### src/rtl/begin_alu_param.sv
// Multi-cycle signed ALU: add/sub, radix-4 Booth multiply, non-restoring divide.
// Start with BEGIN, single-cycle END pulse on completion; results hold until next start.
module begin_alu_param #(
  parameter int WIDTH = 8
) (
  input  logic             clk,
  input  logic             reset,
  input  logic             BEGIN,
  input  logic [1:0]       op_code,
  input  logic [WIDTH-1:0] opA,
  input  logic [WIDTH-1:0] opB,
  output logic [WIDTH-1:0] result_lo,
  output logic [WIDTH-1:0] result_hi,
  output logic             ovf,
  output logic             dz,
  output logic             busy,
  output logic             END,
  output logic [2:0]       state_debug
);

  localparam int SW   = $clog2(WIDTH) + 1;
  localparam int HALF = WIDTH / 2;

  typedef enum logic [2:0] {
    IDLE   = 3'd0,
    LOAD   = 3'd1,
    ADDSUB = 3'd2,
    MUL    = 3'd3,
    DIV    = 3'd4,
    DIVFIX = 3'd5,
    DONE   = 3'd6
  } state_t;

  state_t             state_q, state_d;
  logic [1:0]         op_q, op_d;
  logic [WIDTH-1:0]   a_q, a_d, b_q, b_d;
  logic [SW-1:0]      step_q, step_d;
  logic [2*WIDTH-1:0] acc_q, acc_d, mcand_q, mcand_d;
  logic [WIDTH:0]     mplr_q, mplr_d;
  logic [WIDTH+1:0]   rem_q, rem_d;
  logic [WIDTH-1:0]   quo_q, quo_d, dvs_q, dvs_d;
  logic [WIDTH-1:0]   lo_q, lo_d, hi_q, hi_d;
  logic               ovf_q, ovf_d, dz_q, dz_d;

  // Shared add/sub adder: subtraction as opA + ~opB + 1 on sign-extended operands
  logic [WIDTH:0] as_sum;
  assign as_sum = {a_q[WIDTH-1], a_q}
                + ({b_q[WIDTH-1], b_q} ^ {(WIDTH+1){op_q[0]}})
                + {{WIDTH{1'b0}}, op_q[0]};

  // Booth radix-4 partial product from the low three multiplier bits
  logic [2:0]         booth;
  logic               pp_neg;
  logic [2*WIDTH-1:0] pp_mag, pp, mul_sum;
  always_comb begin
    booth  = mplr_q[2:0];
    pp_neg = booth[2] & ~(booth[1] & booth[0]);
    case (booth)
      3'b001, 3'b010, 3'b101, 3'b110: pp_mag = mcand_q;
      3'b011, 3'b100:                 pp_mag = {mcand_q[2*WIDTH-2:0], 1'b0};
      default:                        pp_mag = '0;
    endcase
    pp      = pp_neg ? ~pp_mag : pp_mag;
    mul_sum = acc_q + pp + {{(2*WIDTH-1){1'b0}}, pp_neg};
  end

  logic [WIDTH-1:0] abs_a, abs_b, rem_fix;
  logic [WIDTH+1:0] rem_sh, dvs_ext, div_sum;
  assign abs_a   = a_q[WIDTH-1] ? -a_q : a_q;
  assign abs_b   = b_q[WIDTH-1] ? -b_q : b_q;
  assign rem_sh  = {rem_q[WIDTH:0], quo_q[WIDTH-1]};
  assign dvs_ext = {2'b00, dvs_q};
  assign div_sum = rem_q[WIDTH+1] ? rem_sh + dvs_ext : rem_sh - dvs_ext;
  // Final remainder lies in [0, |opB|), so restoration fits in WIDTH bits
  assign rem_fix = rem_q[WIDTH-1:0] + (rem_q[WIDTH+1] ? dvs_q : '0);

  always_comb begin
    state_d = state_q;
    op_d    = op_q;
    a_d     = a_q;
    b_d     = b_q;
    step_d  = step_q;
    acc_d   = acc_q;
    mcand_d = mcand_q;
    mplr_d  = mplr_q;
    rem_d   = rem_q;
    quo_d   = quo_q;
    dvs_d   = dvs_q;
    lo_d    = lo_q;
    hi_d    = hi_q;
    ovf_d   = ovf_q;
    dz_d    = dz_q;
    case (state_q)
      IDLE: begin
        if (BEGIN) begin
          op_d    = op_code;
          a_d     = opA;
          b_d     = opB;
          step_d  = '0;
          lo_d    = '0;
          hi_d    = '0;
          ovf_d   = 1'b0;
          dz_d    = 1'b0;
          state_d = LOAD;
        end
      end
      LOAD: begin
        step_d  = '0;
        acc_d   = '0;
        mcand_d = {{WIDTH{a_q[WIDTH-1]}}, a_q};
        mplr_d  = {b_q, 1'b0};
        rem_d   = '0;
        quo_d   = abs_a;
        dvs_d   = abs_b;
        case (op_q)
          2'b10: state_d = MUL;
          2'b11: begin
            if (b_q != '0) begin
              state_d = DIV;
            end else if (step_q == '0) begin
              // Divide-by-zero dwells one extra LOAD cycle to keep its 3-edge latency
              step_d = SW'(1);
            end else begin
              lo_d    = '1;
              hi_d    = a_q;
              dz_d    = 1'b1;
              state_d = DONE;
            end
          end
          default: state_d = ADDSUB;
        endcase
      end
      ADDSUB: begin
        lo_d    = as_sum[WIDTH-1:0];
        hi_d    = {WIDTH{as_sum[WIDTH-1]}};
        ovf_d   = as_sum[WIDTH] ^ as_sum[WIDTH-1];
        state_d = DONE;
      end
      MUL: begin
        if (step_q == SW'(HALF)) begin
          {hi_d, lo_d} = acc_q;
          state_d      = DONE;
        end else begin
          acc_d   = mul_sum;
          mcand_d = mcand_q << 2;
          mplr_d  = {{2{mplr_q[WIDTH]}}, mplr_q[WIDTH:2]};
          step_d  = step_q + SW'(1);
        end
      end
      DIV: begin
        if (step_q == SW'(WIDTH)) begin
          state_d = DIVFIX;
        end else begin
          rem_d  = div_sum;
          quo_d  = {quo_q[WIDTH-2:0], ~div_sum[WIDTH+1]};
          step_d = step_q + SW'(1);
        end
      end
      DIVFIX: begin
        lo_d    = (a_q[WIDTH-1] ^ b_q[WIDTH-1]) ? -quo_q : quo_q;
        hi_d    = a_q[WIDTH-1] ? -rem_fix : rem_fix;
        ovf_d   = (a_q == {1'b1, {(WIDTH-1){1'b0}}}) && (b_q == '1);
        step_d  = '0;
        state_d = DONE;
      end
      DONE:    state_d = IDLE;
      default: state_d = IDLE;
    endcase
  end

  always_ff @(posedge clk or posedge reset) begin
    if (reset) begin
      state_q <= IDLE;
      op_q    <= '0;
      a_q     <= '0;
      b_q     <= '0;
      step_q  <= '0;
      acc_q   <= '0;
      mcand_q <= '0;
      mplr_q  <= '0;
      rem_q   <= '0;
      quo_q   <= '0;
      dvs_q   <= '0;
      lo_q    <= '0;
      hi_q    <= '0;
      ovf_q   <= 1'b0;
      dz_q    <= 1'b0;
    end else begin
      state_q <= state_d;
      op_q    <= op_d;
      a_q     <= a_d;
      b_q     <= b_d;
      step_q  <= step_d;
      acc_q   <= acc_d;
      mcand_q <= mcand_d;
      mplr_q  <= mplr_d;
      rem_q   <= rem_d;
      quo_q   <= quo_d;
      dvs_q   <= dvs_d;
      lo_q    <= lo_d;
      hi_q    <= hi_d;
      ovf_q   <= ovf_d;
      dz_q    <= dz_d;
    end
  end

  assign result_lo   = lo_q;
  assign result_hi   = hi_q;
  assign ovf         = ovf_q;
  assign dz          = dz_q;
  assign busy        = (state_q != IDLE) && (state_q != DONE);
  assign END         = (state_q == DONE);
  assign state_debug = state_q;

endmodule
### config.mk
export PLATFORM = asap7
export DESIGN_NAME = begin_alu_param
export DESIGN_NICKNAME = d
export VERILOG_FILES = /design/src/rtl/begin_alu_param.sv
export SDC_FILE = /design/constraint.sdc
export NUM_CORES = 1
export LEC_CHECK = 0
export BUFFER_PORTS_ARGS = -buffer_cell BUFx2_ASAP7_75t_R
export CORE_AREA = 1.5 1.5 19.3 19.5
export CORNER = BC
export DETAILED_ROUTE_END_ITERATION = 10
export DIE_AREA = 0 0 20.8 21
export PLACE_DENSITY_LB_ADDON = 0.1
export SETUP_SLACK_MARGIN = 40.0
export SLEW_MARGIN = 40
export SYNTH_ARGS = -nofsm -noshare
export SYNTH_HDL_FRONTEND = slang
export SYNTH_SLANG_ARGS = --single-unit
### constraint.sdc
# times in ps, capacitances in fF
create_clock -name clk -period 620 [get_ports clk]
set_input_delay 62 -clock clk [delete_from_list [all_inputs] [get_ports clk]]
set_output_delay 62 -clock clk [all_outputs]
set_load 10 [all_outputs]
==> results of run 1 <==
[layout make-up]
type | count | area, um2
fill | 1705 | 168.9
multi-input combinational | 756 | 86.85
sequential | 110 | 41.70
tie | 110 | 4.811
inverter | 108 | 4.739
timing repair buffer | 48 | 4.097
tap | 132 | 3.849
clock buffer | 10 | 1.094
clock inverter | 4 | 0.5978
[final timing paths]
check	from	end	slack (ps)	cells after the start
max in group asynchronous	reset	rem_q[7]$_DFFE_PP0P_	504	5
worst min-delay path	reset	acc_q[3]$_DFFE_PP0P_	13	3
worst max register to register	op_q[0]$_DFFE_PP0P_	result_hi[7]$_DFFE_PP0P_	187	15
worst max-delay path	op_q[0]$_DFFE_PP0P_	result_hi[7]$_DFFE_PP0P_	187	15
worst min register to register	result_lo[1]$_DFFE_PP0P_	result_lo[1]$_DFFE_PP0P_	40	1
min in group clk	opA[2]	a_q[2]$_DFFE_PP0P_	20	2
[logic make-up (layout without fill, tap and decap cells)]
logic type               after synthesis  in the layout  synth area share
flip-flops                           110            110            0.2984
AND/OR/NAND/NOR                      297            297            0.1998
buffers and inverters                188            170           0.07962
adder cells (fa/ha/maj)               22             22           0.02379
other                                  1            110         0.0003131
XOR/XNOR                             102            102            0.1172
AO/OA/AOI/OAI                        335            335            0.2808
[placed cells by master, fill, tap and decap left out, types with 16 or more instances in the layout]
| master | n |
|---|---|
| NAND2x1 | 70 |
| AO21x1 | 81 |
| AND3x1 | 46 |
| XOR2x2 | 35 |
| OA211x2 | 37 |
| TIEHIx1 | 110 |
| AND2x2 | 29 |
| NOR2x1 | 30 |
| OR2x2 | 31 |
| AOI21x1 | 33 |
| XNOR2x2 | 66 |
| OA21x2 | 65 |
| BUFx2 | 43 |
| OR3x1 | 49 |
| AO32x1 | 17 |
| INVx1 | 107 |
| MAJx2 | 16 |
| OAI21x1 | 35 |
| DFFASRHQNx1 | 110 |
[worst register-to-register path, stage delays in order (launching register included)]
cell and delay [ps]:
DFFASRHQNx1 88, AND2x2 36, AO21x1 18, AND2x2 16, OAI21x1 15, MAJx2 21, AOI21x1 11, OR2x2 21
MAJx2 20, NAND2x1 12, FAx1 57, OR2x2 33, AND2x2 22, NAND2x1 15, OA22x2 19, AND3x1 18
[power by group through the flow]
stage	logic (mW)	registers (mW)	clock network (mW)
2_1_floorplan	2.27	0.572	0
3_3_place_gp	2.28	0.735	0
3_5_place_dp	2.29	0.735	0
4_1_cts	2.29	0.728	0.147
5_1_grt	2.38	0.743	0.154
6_report	2.29	0.728	0.143
[state kept, by name, indices dropped and copies added (netlist names)]
register     flops
acc_q           16
mcand_q         16
rem_q           10
mplr_q           9
a_q              8
b_q              8
dvs_q            8
quo_q            8
result_hi        8
result_lo        8
step_q           4
state_debug      3
op_q             2
dz               1
ovf              1
[per-stage QoR]
stage	hold slack [ps]	setup slack, ps
3_3_place_gp	39.48	195.8
2_1_floorplan	37.99	245.9
3_5_place_dp	39.69	192.8
5_1_grt	9.290	175.8
6_report	12.89	187.1
4_1_cts	16.80	189.1
[metal layers]
| metal | share of wire | routed length (um) | track usage |
|---|---|---|---|
| M3 | 0.51 | 1607 | 0.1818 |
| M5 | 0.012 | 39 | 0.01595 |
| M7 | 0 | 0 | 0 |
| M2 | 0.42 | 1325 | 0.2098 |
| M4 | 0.056 | 177 | 0.01594 |
| M6 | 0 | 0 | 0 |
==> flow_summary.json, run 1 <==
{
  "tns_ps": 0,
  "grt_overflow": 0,
  "fmax_ghz": 2.310,
  "initial_core_util": 0.4413,
  "fin_cells": 1278,
  "design_power_total_mw": 3.163,
  "vias": 9942,
  "drcViolationCount": 0,
  "grt_pass1_wl_mm": 4.843,
  "critPathBufInv": 0,
  "drv_slew": 0,
  "synth_most_common_cell": "DFFASRHQNx1",
  "clock_sinks": 110,
  "rsz0062_at_grt": "false",
  "intPower_mw": 1.693,
  "async_flop_share": 1.000,
  "placedCellCount": 1262,
  "avgSynthCellArea_um2": 0.1324,
  "wirelength_mm": 3.151,
  "crit_type": "reg -> reg",
  "final_area_um2": 147.7,
  "p_leak_nw": 81.84,
  "grt_max_degree": 111,
  "nNetsFinal": 1170,
  "n_antenna_cell": 0,
  "ant_nets": 0,
  "critPathArrivalTime_ps": 473,
  "synth_warnings": 1,
  "max_stage_delay_ps": 88,
  "cp.required_ps": 660,
  "synth_top_cell_by_area": "DFFASRHQNx1",
  "htreeDepth": 3,
  "dr.pass1.iters": 4,
  "cp_slowest_cell": "DFFASRHQNx1",
  "fin_crit_ps": 432.9,
  "ys_ff_latch": 110,
  "setup-violations-final": 0,
  "grt_pass1_vias": 8742,
  "wl_per_cell_um": 2.466,
  "syn2layout_area_growth_pct": 5.739,
  "p_clk_frac": 0.045,
  "crit_family": "simple AND/OR/NAND/NOR gates",
  "drtIter0Drc": 290,
  "status": "complete, no violations",
  "postCtsSetupRepairBufs": 0,
  "cts_tree": "built",
  "clk_path_buf_depth": 2,
  "track_usage": 0.08755,
  "crit_fanout": 16,
  "root_buffer": "BUFx4",
  "hold_buffers": 0,
  "portBuffers": 43,
  "synth_common_cells": "110 x DFFASRHQNx1, 108 x INVx1, 81 x AO21x1",
  "placedInstanceArea_um2": 145.4,
  "crit_top_cell": "AND2x2",
  "worstMarginPinSlew_ps": 184.3,
  "period_share": 0.6983,
  "cts_resized": 0,
  "fin_worst_skew_ps": 4.684,
  "p_per_area_mw_per_mm2": 21410,
  "pin_count": 44,
  "combPwrFrac": 0.725,
  "hp-class": "in -> async",
  "synth_cell_types": 49,
  "fp.dieH_um": 21,
  "clkTransAtPathRegs_ps": 25,
  "die_area_um2": 436.8,
  "yosys.area.top_type_share": 0.2984,
  "cp-end-kind": "register",
  "slew_headroom": 0.4241,
  "synth.area.top_cells": "DFFASRHQNx1 30%, XNOR2x2 7.6%, AO21x1 5.1%",
  "drive_above_1_share": 0.3281,
  "postLayoutCoreUtil": 0.4667,
  "synth.cell_area_um2": 139.7,
  "synth_flop_cell": "DFFASRHQNx1",
  "power_switching_mw": 1.470,
  "crit_chain": "AND2x2 > AO21x1 > AND2x2 > OAI21x1 > MAJx2 > AOI21x1 > OR2x2 > MAJx2 > NAND2x1 > FAx1 > OR2x2 > AND2x2 > NAND2x1 > OA22x2 > AND3x1",
  "ir_worst_vdd_mv": 3.726,
  "synth_cells": 1055,
  "core_um2": 316.6,
  "seq_area_frac_synth": 0.2984,
  "clk_latency_ps": 54,
  "numCtsBuffers": 9,
  "die_w_um": 20.80,
  "worstSetupStartpointType": "register",
  "post-dp-hpwl_mm": 2.314,
  "max_cap_viol_count": 0,
  "pwr-share-seq": 0.230,
  "via_per_inst": 7.779,
  "hold_violations": 0,
  "sw_frac_of_total": 0.4646,
  "gp_congestion": 0.5520,
  "rows": 66
}
Power figures use the tool's default switching activity.
==> run 2: changes to the inputs <==
==> constraint.sdc (replaced) <==
# times in ps, capacitances in fF
create_clock -name clk -period 383 [get_ports clk]
set_input_delay 38.3 -clock clk [delete_from_list [all_inputs] [get_ports clk]]
set_output_delay 38.3 -clock clk [all_outputs]
set_load 10 [all_outputs]
==> run 2 against run 1 <==
Count of clock-buffer cells in the layout is 1 higher. Via count is 5.1% higher. Final area is 4.2% higher. Non-clock buffer count is 70 higher. Maximum frequency is 22% higher. Critical path type unchanged. Sequential power is 43% higher. Clock power is 73% higher. Combinational power is 78% higher. Worst hold slack worse by 5.0 ps. Die area stayed put. Sequential share of layout area is 1.1 points lower. Highest routed layer is now M6. Flip-flop and latch count stayed put.
==> flow_summary.json, run 2 (same netlist as run 1, synthesis figures left out) <==
{
  "status": "complete, no violations",
  "wl_per_cell_um": 2.434,
  "fp.dieH_um": 21,
  "fmax_ghz": 2.822,
  "tns_ps": 0,
  "slew_headroom": 0.5480,
  "drive_above_1_share": 0.3711,
  "seqCellArea_um2": 41.70,
  "drv_slew": 0,
  "initial_core_util": 0.4413,
  "wirelength_mm": 3.286,
  "cp.required_ps": 425,
  "p_per_area_mw_per_mm2": 34880,
  "crit_type": "reg -> reg",
  "crit_fanout": 6,
  "root_buffer": "BUFx4",
  "worstMarginPinSlew_ps": 144.6,
  "post-dp-hpwl_mm": 2.457,
  "rsz0062_at_grt": "true",
  "cts_tree": "built",
  "htreeDepth": 3,
  "syn2layout_area_growth_pct": 10.14,
  "track_usage": 0.09038,
  "cp_slowest_cell": "DFFASRHQNx1",
  "grt_max_degree": 47,
  "max_stage_delay_ps": 46,
  "max_cap_viol_count": 0,
  "via_per_inst": 7.744,
  "critPathBufInv": 3,
  "p_leak_nw": 87.04,
  "hold_violations": 0,
  "n_antenna_cell": 0,
  "portBuffers": 43,
  "multi_input_area_um2": 87.23,
  "setup-violations-final": 0,
  "rows": 66,
  "grt_overflow": 0,
  "layout_common_cells": "110 x DFFASRHQNx1, 110 x TIEHIx1, 105 x INVx1, 81 x AO21x1, 68 x NAND2x1",
  "critPathArrivalTime_ps": 397,
  "nNetsFinal": 1240,
  "fillers": 1750,
  "drcViolationCount": 0,
  "dr.pass1.iters": 4,
  "crit_family": "adder cells",
  "fin_worst_skew_ps": 5.239,
  "fin_crit_ps": 354.4,
  "die_w_um": 20.80,
  "gp_congestion": 0.5658,
  "hold_ws_ps": 7.888,
  "vias": 10450,
  "core_um2": 316.6,
  "pin_count": 44,
  "clk_latency_ps": 55,
  "ir_worst_vdd_mv": 7.951,
  "clock_sinks": 110,
  "clkTransAtPathRegs_ps": 25,
  "die_area_um2": 436.8,
  "cp-end-kind": "register",
  "crit_chain": "BUFx3 > XNOR2x2 > MAJx2 > OAI21x1 > MAJx2 > AOI21x1 > OR2x2 > MAJx2 > NAND2x2 > FAx1 > BUFx3 > OR2x6 > AND2x4 > OA211x2 > AO21x1 > INVx1",
  "grt_pass1_wl_mm": 4.973,
  "clk_path_buf_depth": 2,
  "numCtsBuffers": 9,
  "hp-class": "in -> reg",
  "crit_top_cell": "MAJx2",
  "grt_pass1_vias": 9001,
  "reg_top3": "acc_q: 16 flops, mcand_q: 16 flops, rem_q: 10 flops",
  "worstSetupStartpointType": "register",
  "period_share": 0.9254,
  "drtIter0Drc": 244,
  "ant_nets": 0
}
[run 2: through the flow]
| step | total power, mW | std cells | utilization | area [um2] | worst slack, ps |
|---|---|---|---|---|---|
| after floorplan | 4.630 | 1164 | - | 145.0 | 26.53 |
| after global placement | 4.996 | 1301 | 0.4707 | 149.0 | 19.17 |
| after detailed placement | 5.008 | 1301 | 0.4707 | 149.0 | 17.85 |
| after CTS | 5.310 | 1342 | 0.4837 | 153.1 | 28.30 |
| after global routing | 5.550 | 1350 | 0.4861 | 153.9 | 21.50 |
| final | 5.368 | 1350 | 0.4861 | 153.9 | 28.58 |
[run 2: worst paths after layout]
| path | start | to | slack (ps) | depth (start not counted) |
|---|---|---|---|---|
| min reg2reg | result_lo[3]$_DFFE_PP0P_ | result_lo[3]$_DFFE_PP0P_ | 40 | 1 |
| min | opA[5] | a_q[5]$_DFFE_PP0P_ | 8 | 3 |
| max reg2reg | op_q[0]$_DFFE_PP0P_ | result_lo[7]$_DFFE_PP0P_ | 29 | 16 |
| min in group asynchronous | reset | acc_q[2]$_DFFE_PP0P_ | 14 | 2 |
| max | op_q[0]$_DFFE_PP0P_ | result_lo[7]$_DFFE_PP0P_ | 29 | 16 |
| max in group asynchronous | reset | dz$_DFFE_PP0P_ | 276 | 3 |
[run 2: final cells by class]
type                            count  area share
Clock buffer                       11    0.007579
Clock inverter                      5    0.004548
Inverter                          108     0.03098
Multi-Input combinational cell    756      0.5668
Sequential cell                   110      0.2710
Tap cell                          132     0.02501
Tie cell                          110     0.03126
Timing Repair Buffer              118     0.06281
[run 2: power by group]
group	switching (mW)	internal (mW)	total, mW	leakage, nW
Clock	0.165	0.0823	0.247	1.27
Combinational	1.97	2.10	4.08	73.1
Sequential	0.315	0.728	1.04	12.7
Total	2.45	2.91	5.37	87.0
[run 2: layer usage]
metal	vias up	track usage	part of all wire	wire, um
M7	-	0	0	0
M6	0	0	0.0015	5
M5	2	0.01306	0.015	49
M4	59	0.01975	0.064	210
M3	434	0.1922	0.52	1701
M2	6077	0.2112	0.40	1320
M1	3882	-	-	-
[run 2: tightest hold or removal path, cell delays in order]
cell,delay (ps)
BUFx2,10
BUFx2,12
OA21x2,16
[run 2: what timing repair did]
item | CTS | global route
hold buffers | 18 | 0
resized for setup | 4 | 2
setup endpoints to repair | 8 | 12
pin swaps | 8 | 11
setup buffers | 7 | 8
endpoints found under the hold margin | 18 | 0
